<file path="config.mk">
export PLATFORM = ihp-sg13g2
export DESIGN_NAME = wb_stage
export DESIGN_NICKNAME = d
export VERILOG_FILES = /design/src/rtl/wb_stage_pkg.sv /design/src/rtl/wb_md_fifo.sv /design/src/rtl/wb_stage.sv
export SDC_FILE = /design/constraint.sdc
export NUM_CORES = 1
export LEC_CHECK = 0
export ABC_AREA = 1
export CORE_AREA = 30 30 171 188
export DETAILED_ROUTE_END_ITERATION = 10
export DIE_AREA = 0 0 201 218
export DONT_BUFFER_PORTS = 1
export GPL_TIMING_DRIVEN = 0
export PLACE_DENSITY = 0.78
export SYNTH_ARGS = -nofsm -noshare
export SYNTH_HDL_FRONTEND = slang
export SYNTH_HIERARCHICAL = 1
export SYNTH_SLANG_ARGS = --single-unit
export TNS_END_PERCENT = 1
</file>
<file path="constraint.sdc">
create_clock -name clk -period 3 [get_ports clk]
set_input_delay 0.15 -clock clk [delete_from_list [all_inputs] [get_ports clk]]
set_output_delay 0.15 -clock clk [all_outputs]
set_load 0.005 [all_outputs]
</file>
<file path="src/rtl/wb_stage_pkg.sv">
`default_nettype none
// ============================================================================
//  Module      : wb_stage_pkg
//  Description : Shared definitions for the write-back stage. Holds the
//                load-size encodings, the r0 address and the register-file
//                address/data widths. Also defines the layout of one queued
//                mul/div result.
//  Revision    : 1.0 - initial release
// ============================================================================
package wb_stage_pkg;

   localparam int REG_W  = 5;
   localparam int DATA_W = 32;

   localparam logic [REG_W-1:0] REG_ZERO = 5'd0;

   localparam logic [1:0] LD_BYTE = 2'b00;
   localparam logic [1:0] LD_HALF = 2'b01;
   localparam logic [1:0] LD_WORD = 2'b10;

   // One queued mul/div result: destination register plus data (37 bits).
   typedef struct packed {
      logic [REG_W-1:0]  rd;
      logic [DATA_W-1:0] data;
   } md_entry_t;

   localparam int MD_ENTRY_W = REG_W + DATA_W;

endpackage : wb_stage_pkg
`default_nettype wire

</file>
<file path="src/rtl/wb_md_fifo.sv">
`default_nettype none
// ============================================================================
//  Module      : wb_md_fifo
//  Description : Synchronous DEPTH x WIDTH FIFO for out-of-order mul/div
//                results. The head entry is visible combinationally. A push
//                and a pop in the same cycle are both performed. A push
//                while full is ignored, and so is a pop while empty.
//  Ports       : clk, rst     - clock, synchronous active-high reset
//                i_push/i_din - enqueue request and data
//                i_pop        - dequeue request
//                o_head       - entry at the head of the queue
//                o_count      - number of valid entries
//                o_empty      - queue holds no entries
//  Revision    : 1.0 - initial release
// ============================================================================
module wb_md_fifo #(
   parameter int DEPTH = 2,
   parameter int WIDTH = 37
) (
   input  logic                       clk,
   input  logic                       rst,
   input  logic                       i_push,
   input  logic [WIDTH-1:0]           i_din,
   input  logic                       i_pop,
   output logic [WIDTH-1:0]           o_head,
   output logic [$clog2(DEPTH+1)-1:0] o_count,
   output logic                       o_empty
);

   localparam int c_PTR_W = $clog2(DEPTH);
   localparam int c_CNT_W = $clog2(DEPTH+1);

   logic [WIDTH-1:0]   r_mem [DEPTH];
   logic [c_PTR_W-1:0] r_wr_ptr;
   logic [c_PTR_W-1:0] r_rd_ptr;
   logic [c_CNT_W-1:0] r_count;

   logic w_full;
   logic w_do_push;
   logic w_do_pop;

   assign w_full    = (r_count == c_CNT_W'(DEPTH));
   assign w_do_push = i_push && !w_full;
   assign w_do_pop  = i_pop && (r_count != '0);

   // Storage carries no reset; validity is tracked by the count alone.
   always_ff @(posedge clk) begin
      if (w_do_push) begin
         r_mem[r_wr_ptr] <= i_din;
      end
   end

   // DEPTH is a power of two, so the pointers wrap naturally.
   always_ff @(posedge clk) begin
      if (rst) begin
         r_wr_ptr <= '0;
         r_rd_ptr <= '0;
         r_count  <= '0;
      end else begin
         if (w_do_push) begin
            r_wr_ptr <= r_wr_ptr + c_PTR_W'(1);
         end
         if (w_do_pop) begin
            r_rd_ptr <= r_rd_ptr + c_PTR_W'(1);
         end
         case ({w_do_push, w_do_pop})
            2'b10:   r_count <= r_count + c_CNT_W'(1);
            2'b01:   r_count <= r_count - c_CNT_W'(1);
            default: r_count <= r_count;
         endcase
      end
   end

   assign o_head  = r_mem[r_rd_ptr];
   assign o_count = r_count;
   assign o_empty = (r_count == '0);

endmodule : wb_md_fifo
`default_nettype wire

</file>
<file path="src/rtl/wb_stage.sv">
`default_nettype none
// ============================================================================
//  Module      : wb_stage
//  Description : Write-back stage. Owns the single register-file write port
//                and merges in-order MEM-stage results with out-of-order
//                mul/div results onto it. Mul/div results are queued or, when
//                the port is free, bypassed straight through. Queued results
//                may wait only so long: at STARVE_LIMIT the MEM stage is
//                stalled for one cycle so the queue head drains.
//  Ports       : clk, rst            - clock, synchronous active-high reset
//                mem_*               - MEM-stage instruction and handshake
//                md_*                - mul/div result and handshake
//                r3_wr/r3_addr/r3_din - registered register-file write port
//  Revision    : 1.0 - initial release
// ============================================================================
module wb_stage
   import wb_stage_pkg::*;
#(
   parameter int MD_DEPTH     = 2,
   parameter int STARVE_LIMIT = 4
) (
   input  logic              clk,
   input  logic              rst,
   // MEM stage
   input  logic              mem_valid,
   output logic              mem_ready,
   input  logic              mem_regwrite,
   input  logic [REG_W-1:0]  mem_rd,
   input  logic              mem_memtoreg,
   input  logic [DATA_W-1:0] mem_alu_result,
   input  logic [DATA_W-1:0] mem_rdata,
   input  logic [1:0]        mem_ld_size,
   input  logic              mem_ld_unsigned,
   // mul/div unit
   input  logic              md_valid,
   output logic              md_ready,
   input  logic [REG_W-1:0]  md_rd,
   input  logic [DATA_W-1:0] md_result,
   // register-file write port
   output logic              r3_wr,
   output logic [REG_W-1:0]  r3_addr,
   output logic [DATA_W-1:0] r3_din
);

   localparam int c_CNT_W    = $clog2(MD_DEPTH+1);
   localparam int c_STARVE_W = $clog2(STARVE_LIMIT+1);

   // ---------------------------------------------------------------------
   // State
   // ---------------------------------------------------------------------
   logic                  r_r3_wr;
   logic [REG_W-1:0]      r_r3_addr;
   logic [DATA_W-1:0]     r_r3_din;
   logic [c_STARVE_W-1:0] r_starve_cnt;

   // ---------------------------------------------------------------------
   // Combinational
   // ---------------------------------------------------------------------
   logic                  w_pipe_acc;
   logic                  w_md_acc;
   logic                  w_pipe_wr;
   logic                  w_md_nonzero;
   logic                  w_pop;
   logic                  w_bypass;
   logic                  w_push;
   logic                  w_wr_en;
   logic [REG_W-1:0]      w_wr_addr;
   logic [DATA_W-1:0]     w_wr_data;
   logic [1:0]            w_lane;
   logic [7:0]            w_byte;
   logic [15:0]           w_half;
   logic [DATA_W-1:0]     w_load;
   logic [DATA_W-1:0]     w_pipe_data;
   logic [c_CNT_W-1:0]    w_fifo_count;
   logic                  w_fifo_empty;
   md_entry_t             w_fifo_head;
   md_entry_t             w_fifo_din;

   // Both ready signals depend on registered state only, so neither
   // producer sees a combinational path back from its own valid.
   assign md_ready  = (w_fifo_count < c_CNT_W'(MD_DEPTH));
   assign mem_ready = (r_starve_cnt != c_STARVE_W'(STARVE_LIMIT));

   assign w_pipe_acc   = mem_valid && mem_ready;
   assign w_md_acc     = md_valid && md_ready;
   assign w_pipe_wr    = w_pipe_acc && mem_regwrite && (mem_rd != REG_ZERO);
   assign w_md_nonzero = (md_rd != REG_ZERO);

   // ---------------------------------------------------------------------
   // Load extraction
   // ---------------------------------------------------------------------
   assign w_lane = mem_alu_result[1:0];

   always_comb begin
      w_byte = mem_rdata[7:0];
      case (w_lane)
         2'd0:    w_byte = mem_rdata[7:0];
         2'd1:    w_byte = mem_rdata[15:8];
         2'd2:    w_byte = mem_rdata[23:16];
         default: w_byte = mem_rdata[31:24];
      endcase
   end

   // Halfword alignment ignores lane[0].
   assign w_half = w_lane[1] ? mem_rdata[31:16] : mem_rdata[15:0];

   always_comb begin
      w_load = mem_rdata;
      case (mem_ld_size)
         LD_BYTE: w_load = mem_ld_unsigned ? {24'd0, w_byte}
                                           : {{24{w_byte[7]}}, w_byte};
         LD_HALF: w_load = mem_ld_unsigned ? {16'd0, w_half}
                                           : {{16{w_half[15]}}, w_half};
         LD_WORD: w_load = mem_rdata;
         default: w_load = mem_rdata;
      endcase
   end

   assign w_pipe_data = mem_memtoreg ? w_load : mem_alu_result;

   // ---------------------------------------------------------------------
   // Write-port arbitration: pipeline, then queue head, then bypass.
   // ---------------------------------------------------------------------
   always_comb begin
      w_wr_en   = 1'b0;
      w_wr_addr = r_r3_addr;
      w_wr_data = r_r3_din;
      w_pop     = 1'b0;
      w_bypass  = 1'b0;
      if (w_pipe_wr) begin
         w_wr_en   = 1'b1;
         w_wr_addr = mem_rd;
         w_wr_data = w_pipe_data;
      end else if (!w_fifo_empty) begin
         w_wr_en   = 1'b1;
         w_wr_addr = w_fifo_head.rd;
         w_wr_data = w_fifo_head.data;
         w_pop     = 1'b1;
      end else if (w_md_acc && w_md_nonzero) begin
         w_wr_en   = 1'b1;
         w_wr_addr = md_rd;
         w_wr_data = md_result;
         w_bypass  = 1'b1;
      end
   end

   // r0 results are accepted but never queued.
   assign w_push          = w_md_acc && w_md_nonzero && !w_bypass;
   assign w_fifo_din.rd   = md_rd;
   assign w_fifo_din.data = md_result;

   wb_md_fifo #(
      .DEPTH (MD_DEPTH),
      .WIDTH (MD_ENTRY_W)
   ) u_md_fifo (
      .clk     (clk),
      .rst     (rst),
      .i_push  (w_push),
      .i_din   (w_fifo_din),
      .i_pop   (w_pop),
      .o_head  (w_fifo_head),
      .o_count (w_fifo_count),
      .o_empty (w_fifo_empty)
   );

   // ---------------------------------------------------------------------
   // Registered write port; address and data hold while idle.
   // ---------------------------------------------------------------------
   always_ff @(posedge clk) begin
      if (rst) begin
         r_r3_wr   <= 1'b0;
         r_r3_addr <= REG_ZERO;
         r_r3_din  <= '0;
      end else begin
         r_r3_wr <= w_wr_en;
         if (w_wr_en) begin
            r_r3_addr <= w_wr_addr;
            r_r3_din  <= w_wr_data;
         end
      end
   end

   // Starve counter: counts cycles the queue head waits without a pop.
   always_ff @(posedge clk) begin
      if (rst) begin
         r_starve_cnt <= '0;
      end else if (w_fifo_empty || w_pop) begin
         r_starve_cnt <= '0;
      end else if (r_starve_cnt != c_STARVE_W'(STARVE_LIMIT)) begin
         r_starve_cnt <= r_starve_cnt + c_STARVE_W'(1);
      end
   end

   assign r3_wr   = r_r3_wr;
   assign r3_addr = r_r3_addr;
   assign r3_din  = r_r3_din;

endmodule : wb_stage
`default_nettype wire

</file>
==> results of run 1 <==
-- registers in the layout, summed over array words and instances (netlist names), named ones only --
register / count
u_md_fifo/r_mem: 74
r3_din: 32
r3_addr: 5
r_starve_cnt: 3
u_md_fifo/o_count: 2
r3_wr: 1
u_md_fifo/r_rd_ptr: 1
u_md_fifo/r_wr_ptr: 1
-- through the flow --
step	cell area (um^2)	cells	utilization, %	hold WS (ns)	worst slack, ns
5_1_grt	16400	1196	75.3	0.0144	0.217
2_1_floorplan	13700	1035	-	0.203	1.62
3_3_place_gp	13700	1035	62.8	0.209	1.15
6_report	16400	1196	75.3	0.0141	0.473
3_5_place_dp	14100	1091	64.6	0.210	0.530
4_1_cts	16400	1195	75.3	0.000308	0.484
-- critical path: cells and delay by family (launching register included) --
kind,cells,cell delay [ns]
DFF,1,0.20
AOI/OAI and AO/OA,1,0.07
and+or+nand+nor,6,0.82
buffers and inverters,8,1.28
-- kinds of logic (layout without fill, tap and decap cells) --
family                 Yosys count  count (layout)  synth area share (%)
AND/OR/NAND/NOR                323             323                  19.6
multiplexers                    37              37                  5.23
buffers and inverters          166             327                  9.90
AO/OA/AOI/OAI                  267             267                  19.1
other                            2             120                 0.113
XOR/XNOR                         2               2                 0.226
flip-flops                     120             120                  45.8
-- synthesized netlist by cell type --
master,count,share of area [%]
nand2_1,185,10
o21ai_1,149,11
dfrbpq_1,120,46
a21oi_1,109,7.7
inv_1,109,4.6
nor2_1,62,3.5
mux2_1,37,5.2
nand3_1,27,1.9
nor2b_1,25,1.8
buf_1,16,0.91
buf_2,15,1.1
buf_4,14,1.6
buf_8,8,1.5
nand2_2,8,0.68
nor2_2,7,0.59
a22oi_1,6,0.51
nor3_1,5,0.35
inv_2,3,0.17
a21o_1,2,0.20
tiehi,2,0.11
a21oi_2,1,0.11
and2_1,1,0.071
inv_4,1,0.085
nand2b_2,1,0.11
nand3b_1,1,0.099
or2_1,1,0.071
xnor2_1,1,0.11
xor2_1,1,0.11
-- worst paths after layout --
| path | from | end | slack, ns | depth (start not counted) |
|---|---|---|---|---|
| max | u_md_fifo/o_count[0] | u_md_fifo/r_mem[0][13] | 0.47 | 15 |
| min | md_result[4] | r3_din[4] | 0.01 | 4 |
| max reg2reg | u_md_fifo/o_count[0] | u_md_fifo/r_mem[0][13] | 0.47 | 15 |
| min reg2reg | u_md_fifo/r_rd_ptr | flop | 0.28 | 1 |
-- power by group --
part / switching (mW) / internal (mW)
clock network: 0.636 / 1.59
registers: 0.185 / 2.84
logic: 0.505 / 0.438
total: 1.33 / 4.86
-- layer usage --
metal / vias up / share of wire, % / global-route usage, %
Metal5: - / 0 / 0
Metal4: 0 / 7.2 / 0.977
Metal3: 351 / 44 / 16.9
Metal2: 3370 / 49 / 26.7
Metal1: 3526 / - / -
-- area by class of cell --
cell class              count  area (um^2)
multi-input cells         629         5660
inverters                 113          626
repair buffers            104         1190
plain buffers              53          644
flip-flops and latches    120         5880
clock buffers              49         1500
fillers                   927         5370
tie cells                 120          871
clock inverters             8         43.5
-- repair_timing --
item,4_1_cts,5_1_grt
hold endpoints to repair,92,1
gates resized for setup,0,0
hold buffers,47,1
==> run_results.csv, run 1 <==
group,metric,value,unit
sta,finalSetupTns,0,ns
floorplan,rows,41,
setup_path,crit_fanout,8,
floorplan,start_util,58.9,%
setup_path,crit_top_cell,"buf_1",
pwr,peakVddDrop,19.6,mV
clock_tree,clk_pin_slew,0.02,ns
logic_synthesis,syn-cell-area,12800,um^2
clock_tree,cts.root.buffer_cell,"buf_8",
global_route,grt_usage,10.9,%
global_route,grt_pass1_vias,7092,
finish,antenna_cells,0,
sta,fin_crit_sh,84.2,%
setup_path,cpPeakStageDelay,0.26,ns
floorplan,chipHeight,218,um
finish,area_growth,28.0,%
logic_synthesis,synth.distinct_cells,28,
setup_path,cp_data_arrival_time,2.75,ns
global_route,grt_max_degree,17,
logic_synthesis,syn_area_per_cell,14.0,um^2
drt,drt_wl_total,36.2,mm
clock_tree,htreeDepth,5,
sta,min_period,2.53,ns
sta,slew_violations,0,
global_route,antenna_found_initial,0,
sta,hold_viol,0,
setup_path,crit_slowest_cell,"nor2_1",
drt,via_count,7247,
status,outcome,"finished with violations",
logic_synthesis,yosys_warnings,4,
finish,final_common_cell,"nand2_1",
floorplan,die_area,43800,um^2
drt,via_per_inst,6.06,
sta,drv_fanout,1,
floorplan,nWellTaps,0,
floorplan,core_area,21800,um^2
finish,final_nets,1305,
sta,slew-limit-headroom,87.5,%
logic_synthesis,syn_inst,917,
pwr,powerDensity,377,nW/um^2
drt,drt_iter0_drc,565,
placed_design,dp_hpwl,27.9,mm
drt,metal3_length,15.9,mm
pwr,leakagePower,466,nW
drt,avgRoutedWirePerCell,30.3,um
clock_tree,cts_tree,"built",
logic_synthesis,ys_seq_elements,120,
drt,postRouteAntennaNets,0,
clock_tree,numCtsBuffers,49,
setup_path,path_cells,"nor2_1 -> inv_1 -> nor2_2 -> buf_2 -> buf_1 -> nor2_1 -> nand2_2 -> inv_2 -> nand2b_2 -> buf_8 -> buf_1 -> buf_4 -> buf_1 -> nand2_1 -> o21ai_1",
floorplan,die_w,201,um
drt,drc,0,
worst_hold_path,hp-class,"input pin to flop",
floorplan,io_pins,155,
sta,skew,0.00702,ns
sta,rsz0062_at_grt,"false",
setup_path,startpoint_type,"flop",
drt,dr.pass1.iters,5,
global_route,overflow,0,
sta,setup_viol,0,
clock_tree,clock_path_buffers,3,
global_route,grt_pass1_wl,52.7,mm
logic_synthesis,ys_seq_area_share,45.8,%
finish,layout-drive-gt1-share,8.95,%
sta,tightestPinTransition,0.312,ns
setup_path,worst_setup_path_end_kind,"flop",
setup_path,worstSetupPathType,"flop to flop",
placed_design,place_congestion,0.612,
drt,wl_metal2,17.7,mm
clock_tree,clk_latency,0.37,ns
status,violations,"fanout limit",
sta,fmax,0.396,GHz
clock_tree,cts_sinks,120,
placed_design,port_buffers,0,
pwr,finalPower,6.19,mW
setup_path,critPathRequiredTime,3.22,ns
drt,routed-wl-metal4,2.62,mm
clock_tree,postCtsSetupBuffers,0,
flow_run,drv_cap,0,
finish,final_cell_mix,"nand2_1, o21ai_1, dfrbpq_1, tiehi, inv_1",
Power figures use the tool's default switching activity.
==> run 2, diff against run 1 <==
--- a/config.mk
+++ b/config.mk
@@ -6,12 +6,12 @@
 export NUM_CORES = 1
 export LEC_CHECK = 0
 export ABC_AREA = 1
-export CORE_AREA = 30 30 171 188
+export CORE_AREA = 30 30 175 192
 export DETAILED_ROUTE_END_ITERATION = 10
-export DIE_AREA = 0 0 201 218
+export DIE_AREA = 0 0 205 222
 export DONT_BUFFER_PORTS = 1
 export GPL_TIMING_DRIVEN = 0
-export PLACE_DENSITY = 0.78
+export PLACE_DENSITY = 0.77
 export SYNTH_ARGS = -nofsm -noshare
 export SYNTH_HDL_FRONTEND = slang
 export SYNTH_HIERARCHICAL = 1
==> constraint.sdc (replaced) <==
create_clock -name clk -period 2.2 [get_ports clk]
set_input_delay 0.11 -clock clk [delete_from_list [all_inputs] [get_ports clk]]
set_output_delay 0.11 -clock clk [all_outputs]
set_load 0.005 [all_outputs]
==> run 2 against run 1 <==
The flow still finishes with violations (fanout limit). Power up 37%. Sequential power up 36%. Non-clock buffer count up 17. Combinational power up 39%. Clock skew up 0.0021 ns. Fmax up 23%. Core utilization down 2.4 points. Clock power up 37%. Count of clock-buffer cells in the layout unchanged. Critical path depth up 2. Highest routed layer unchanged. Routed wire length up 0.73%. First-iteration DRC count up 12%.
==> run_results.csv, run 2 (synthesized netlist as in run 1, its figures left out) <==
group,metric,value,unit
setup_path,startpoint_type,"flop",
worst_hold_path,holdPathStages,4,
sta,min_period,2.05,ns
floorplan,rows,42,
sta,tightestPinTransition,0.304,ns
clock_tree,clk_pin_slew,0.02,ns
setup_path,rr_endpoint,"u_md_fifo/r_mem[0][11]",
placed_design,place_congestion,0.596,
setup_path,worst_setup_path_end_kind,"flop",
sta,hold_viol,0,
clock_tree,htreeDepth,5,
sta,drv_fanout,1,
floorplan,core_area,22900,um^2
sta,rsz0062_at_grt,"false",
finish,final_cell_mix,"nand2_1, o21ai_1, dfrbpq_1, tiehi, inv_1",
placed_design,port_buffers,0,
global_route,grt_pass1_wl,53.4,mm
pwr,peakVddDrop,10.1,mV
finish,multi_input_area,5670,um^2
drt,postRouteAntennaNets,0,
sta,slew_violations,0,
global_route,grt_max_degree,17,
finish,area_growth,30.4,%
drt,avgRoutedWirePerCell,30.1,um
global_route,overflow,0,
floorplan,chipHeight,222,um
floorplan,die_w,205,um
worst_hold_path,hold-path-endpoint,"r3_din[25]",
setup_path,reg2reg_depth,17,
flow_run,drv_cap,0,
clock_tree,cts.root.buffer_cell,"buf_8",
finish,final_nets,1322,
floorplan,nWellTaps,0,
clock_tree,clk_latency,0.37,ns
finish,layout-drive-gt1-share,9.98,%
setup_path,r2r-start,"r_starve_cnt[0]",
sta,setup_viol,0,
setup_path,crit_fanout,8,
clock_tree,cts_tree,"built",
sta,slew-limit-headroom,87.9,%
setup_path,cp_data_arrival_time,2.28,ns
status,violations,"fanout limit",
pwr,powerDensity,507,nW/um^2
sta,fin_crit_sh,93.1,%
pwr,leakagePower,512,nW
finish,antenna_cells,0,
placed_design,placedCellCount,1091,
finish,final_common_cell,"nand2_1",
drt,drt_iter0_drc,630,
sta,hold_slack,0.00695,ns
clock_tree,cts_sinks,120,
drt,via_per_inst,6.01,
worst_hold_path,hp-class,"input pin to flop",
floorplan,start_util,55.9,%
setup_path,critPathRequiredTime,2.43,ns
global_route,antenna_found_initial,0,
finish,top_register,"u_md_fifo/r_mem",
drt,drt_wl_total,36.5,mm
finish,largest_reg_flops,74,
finish,regArea,5880,um^2
finish,stdcell_count,1213,
setup_path,reg2reg_slack,0.15,ns
placed_design,dp_hpwl,27.6,mm
worst_hold_path,hold_start,"mem_alu_result[25]",
sta,skew,0.00907,ns
status,outcome,"finished with violations",
sta,fmax,0.488,GHz
global_route,grt_usage,10.6,%
drt,via_count,7286,
clock_tree,numCtsBuffers,49,
floorplan,io_pins,155,
clock_tree,clock_path_buffers,3,
drt,drc,0,
finish,fill_cells,1051,
drt,dr.pass1.iters,5,
global_route,grt_pass1_vias,7155,
floorplan,die_area,45500,um^2
setup_path,worstSetupPathType,"flop to flop",
-- run 2: changes by cell type in the layout (fill, tap and decap cells not counted) --
cell and change:
dlygate4sd3_1 +15, buf_1 -10, buf_2 +10, buf_4 +2, nand2_1 -1, nand2_2 +1
nor2_1 -1, nor2_2 +1
-- run 2: timing repair --
action | 4_1_cts | 5_1_grt
endpoints found under the hold margin | 116 | 0
hold buffers | 63 | 0
resized for setup | 4 | 12
endpoints found under the setup margin | 49 | 52
setup buffers | 0 | 2
pin swaps | 0 | 1
-- run 2: report_power, final --
part / internal [mW] / switching, mW
Combinational: 0.620 / 0.693
Clock: 2.16 / 0.887
Sequential: 3.87 / 0.251
-- run 2: final cells by class --
| type | count | share of cell area, % |
|---|---|---|
| plain buffers | 53 | 3.85 |
| clock buffers | 49 | 9.00 |
| clock inverters | 8 | 0.260 |
| inverters | 113 | 3.74 |
| multi-input cells | 629 | 33.9 |
| flip-flops and latches | 120 | 35.2 |
| tie cells | 120 | 5.21 |
| repair buffers | 121 | 8.86 |
-- run 2: layer usage --
metal	part of all wire [%]	track usage [%]	wire, um	up-vias
Metal5	0	0	0	-
Metal4	8.6	1.22	3140	0
Metal3	43	16.1	15800	383
Metal2	48	26.5	17500	3357
Metal1	-	-	-	3546
-- run 2: metrics by stage --
| stage | setup TNS, ns | setup WS (ns) | util, % | area, um^2 | total power, mW |
|---|---|---|---|---|---|
| after floorplan | 0 | 0.819 | - | 13700 | 4.94 |
| after global placement | 0 | 0.378 | 59.7 | 13700 | 5.21 |
| after detailed placement | -10.41 | -0.281 | 61.4 | 14100 | 5.30 |
| after CTS | 0 | 0.0104 | 72.7 | 16700 | 8.42 |
| after global routing | 0 | 0.0158 | 72.9 | 16700 | 8.78 |
| final | 0 | 0.152 | 72.9 | 16700 | 8.48 |
-- run 2: critical path: stages, from the launching register on --
cell and delay, ns:
dfrbpq_1 0.20, nor2_2 0.11, nand2_2 0.12, nand2_1 0.07, nor2_2 0.07, nor2_2 0.16, buf_2 0.14, buf_4 0.14
nor2_1 0.06, nand2_2 0.07, inv_2 0.06, nand2b_2 0.06, buf_8 0.08, buf_4 0.13, buf_4 0.12, buf_2 0.13
nand2_1 0.11, o21ai_1 0.07
-- run 2: how the worst max path moves through the flow --
| stage | slack (ns) | cells after the start | from | endpoint |
|---|---|---|---|---|
| after global placement | 0.38 | 12 | u_md_fifo/o_count[0] | u_md_fifo/r_mem[1][3] |
| after CTS | 0.01 | 16 | r_starve_cnt[0] | u_md_fifo/r_mem[0][4] |
| after detailed placement | -0.28 | 15 | u_md_fifo/o_count[0] | u_md_fifo/r_mem[0][16] |
| final | 0.15 | 17 | r_starve_cnt[0] | u_md_fifo/r_mem[0][11] |
| after floorplan | 0.82 | 12 | u_md_fifo/o_count[0] | u_md_fifo/r_mem[1][3] |
| after global routing | 0.02 | 17 | r_starve_cnt[0] | u_md_fifo/r_mem[1][29] |
==> run 3, diff against run 2 <==
--- a/config.mk
+++ b/config.mk
@@ -5,10 +5,10 @@
 export SDC_FILE = /design/constraint.sdc
 export NUM_CORES = 1
 export LEC_CHECK = 0
-export ABC_AREA = 1
-export CORE_AREA = 30 30 175 192
+export ABC_AREA = 0
+export CORE_AREA = 30 30 175 193
 export DETAILED_ROUTE_END_ITERATION = 10
-export DIE_AREA = 0 0 205 222
+export DIE_AREA = 0 0 205 223
 export DONT_BUFFER_PORTS = 1
 export GPL_TIMING_DRIVEN = 0
 export PLACE_DENSITY = 0.77
==> run 3 against run 2 <==
First-iteration DRC count decreased by 4.4%. Sequential power barely moved. Routed wire length fell by 0.22%. Largest power group unchanged. Worst hold slack better by 0.0047 ns. The flow still finishes with violations (fanout limit). Clock power about the same. Highest routed layer is now Metal5. Count of clock-buffer cells in the layout is the same.
==> run_results.csv, run 3 <==
group,metric,value,unit
status,outcome,"finished with violations",
status,violations,"fanout limit",
logic_synthesis,ys_seq_elements,120,
sta,setup_viol,0,
finish,final_nets,1115,
sta,tightestPinTransition,0.346,ns
setup_path,critPathRequiredTime,2.44,ns
placed_design,dp_worst_setup_slack,-0.922,ns
sta,rsz0062_at_grt,"false",
sta,slew_violations,0,
finish,area_growth,31.7,%
global_route,grt_pass1_vias,6563,
floorplan,start_util,55.2,%
drt,dr.pass1.iters,4,
pwr,powerDensity,496,nW/um^2
placed_design,place_congestion,0.598,
logic_synthesis,synthTopCellsByArea,"dfrbpq_1, mux2_1, a22oi_1, a221oi_1, nand2b_1",
pwr,finalPower,8.47,mW
sta,hold_slack,0.0116,ns
clock_tree,cts_tree,"built",
sta,setup_slack,0.138,ns
finish,antenna_cells,0,
pwr,leakagePower,573,nW
drt,drc,0,
floorplan,die_area,45700,um^2
setup_path,cp_data_arrival_time,2.30,ns
sta,slew-limit-headroom,86.2,%
logic_synthesis,synth.distinct_cells,35,
floorplan,io_pins,155,
clock_tree,htreeDepth,5,
setup_path,startpoint_type,"flop",
flow_run,drv_cap,0,
drt,drt_iter0_drc,602,
setup_path,cp-startpoint,"r_starve_cnt[1]",
finish,finalInstanceArea,17100,um^2
logic_synthesis,yosys.area.top_type_share,45.4,%
setup_path,cp-endpoint,"u_md_fifo/r_mem[0][0]",
drt,drt_wl_total,36.4,mm
global_route,grt_pass1_wl,52.1,mm
finish,final_cell_mix,"tiehi, dfrbpq_1, mux2_1",
floorplan,nWellTaps,0,
finish,layout-drive-gt1-share,13.0,%
floorplan,core_area,23500,um^2
global_route,grt_max_degree,17,
clock_tree,clock_path_buffers,3,
setup_path,crit_fanout,8,
logic_synthesis,yosys_warnings,4,
worst_hold_path,holdPathStages,2,
placed_design,port_buffers,0,
finish,fin_util,72.7,%
logic_synthesis,synth_ff_type,"dfrbpq_1",
sta,fmax,0.485,GHz
logic_synthesis,synth_common_cells,"dfrbpq_1, mux2_1, inv_1",
setup_path,worst_setup_path_end_kind,"flop",
drt,via_count,6728,
setup_path,r2r-start,"r_starve_cnt[1]",
drt,via_per_inst,6.69,
sta,drv_fanout,1,
setup_path,reg2reg_depth,17,
setup_path,rr_endpoint,"u_md_fifo/r_mem[0][0]",
placed_design,place_area,14200,um^2
finish,top_register,"u_md_fifo/r_mem",
pwr,peakVddDrop,9.81,mV
setup_path,reg2reg_slack,0.14,ns
logic_synthesis,syn-cell-area,13000,um^2
logic_synthesis,yosysMostFrequentCell,"dfrbpq_1",
global_route,grt_usage,10.4,%
finish,final_common_cell,"tiehi",
sta,skew,0.0106,ns
logic_synthesis,ys_seq_area_share,45.4,%
clock_tree,numCtsBuffers,49,
placed_design,dp_hpwl,27.7,mm
drt,avgRoutedWirePerCell,36.2,um
logic_synthesis,syn_area_per_cell,18.4,um^2
floorplan,die_w,205,um
logic_synthesis,synth_area_leader_cell,"dfrbpq_1",
clock_tree,cts.root.buffer_cell,"buf_8",
sta,hold_viol,0,
floorplan,rows,43,
drt,postRouteAntennaNets,0,
sta,min_period,2.06,ns
floorplan,chipHeight,223,um
sta,fin_crit_sh,93.7,%
global_route,overflow,0,
finish,largest_reg_flops,74,
logic_synthesis,syn_inst,703,
setup_path,worstSetupPathType,"flop to flop",
clock_tree,cts_sinks,120,
global_route,antenna_found_initial,0,
clock_tree,clk_pin_slew,0.02,ns
clock_tree,clk_latency,0.37,ns
worst_hold_path,hp-class,"input pin to flop",
-- run 3: cell types whose count changed after synthesis, moves of 20 or more --
cell      before  now
a21oi_1      109   17
inv_1        109   61
nor2_1        62   13
nand2b_1       0   41
o21ai_1      149   29
nand2_1      185   38
a221oi_1       0   41
a21o_1         2   22
a22oi_1        6   58
mux2_1        37  111
-- run 3: cell type report --
type	count	area, um^2
clock inverter	8	43.5
tie	120	871
sequential	120	5880
buffer	59	989
multi-input combinational	461	5750
inverter	61	334
clock buffer	49	1500
fill	920	6420
timing repair buffer	128	1690
-- run 3: how the worst min path moves through the flow --
stage	start	end
after floorplan	rst	u_md_fifo/o_count[0]
after global placement	rst	u_md_fifo/o_count[0]
after detailed placement	rst	u_md_fifo/o_count[0]
after CTS	md_result[26]	r3_din[26]
after global routing	mem_alu_result[23]	r3_din[23]
final	md_result[17]	r3_din[17]
-- run 3: where the power goes --
part	internal (mW)	switching, mW	total (mW)
sequential	3.86	0.258	4.11
clock	2.16	0.894	3.06
combinational	0.766	0.529	1.30
total	6.78	1.68	8.47
-- run 3: cell families (layout without fill, tap and decap cells) --
kind of cell	count (synthesis)	after routing	synth area share, %
AND/OR/NAND/NOR	170	170	12.0
AO/OA/AOI/OAI	169	169	15.0
flip-flops	120	120	45.4
buffers and inverters	120	305	10.2
multiplexers	119	119	16.9
XOR/XNOR	3	3	0.336
other	2	120	0.112
-- run 3: what timing repair did --
action	CTS	global route
pin swaps	1	1
setup buffers	4	0
endpoints found under the hold margin	111	1
gates resized for setup	23	7
hold buffers	72	1
setup endpoints to repair	77	49
-- run 3: worst max-delay path, stage by stage (launching register included) --
cell,delay [ns]
dfrbpq_1,0.22
nor2_2,0.07
a221oi_1,0.17
buf_4,0.14
buf_8,0.09
nor2_2,0.04
buf_8,0.08
buf_4,0.10
buf_8,0.09
buf_4,0.10
nor2_2,0.08
inv_1,0.07
nor3_2,0.11
buf_8,0.10
buf_8,0.09
buf_8,0.08
buf_4,0.13
mux2_1,0.18
-- run 3: routing by layer --
layer   vias up  GRT usage [%]  part of all wire (%)  wire length (um)
Metal1     3097              -                     -                 -
Metal3      447           15.6                    43             15500
Metal5        -              0                  0.24                89
Metal2     3174           26.5                    48             17300
Metal4       10          0.914                   9.4              3430
-- run 3: stage by stage --
stage	instances	TNS (ns)
after floorplan	821	0
after global placement	821	0
after detailed placement	872	-53.42
after CTS	1005	0
after global routing	1006	0
final	1006	0
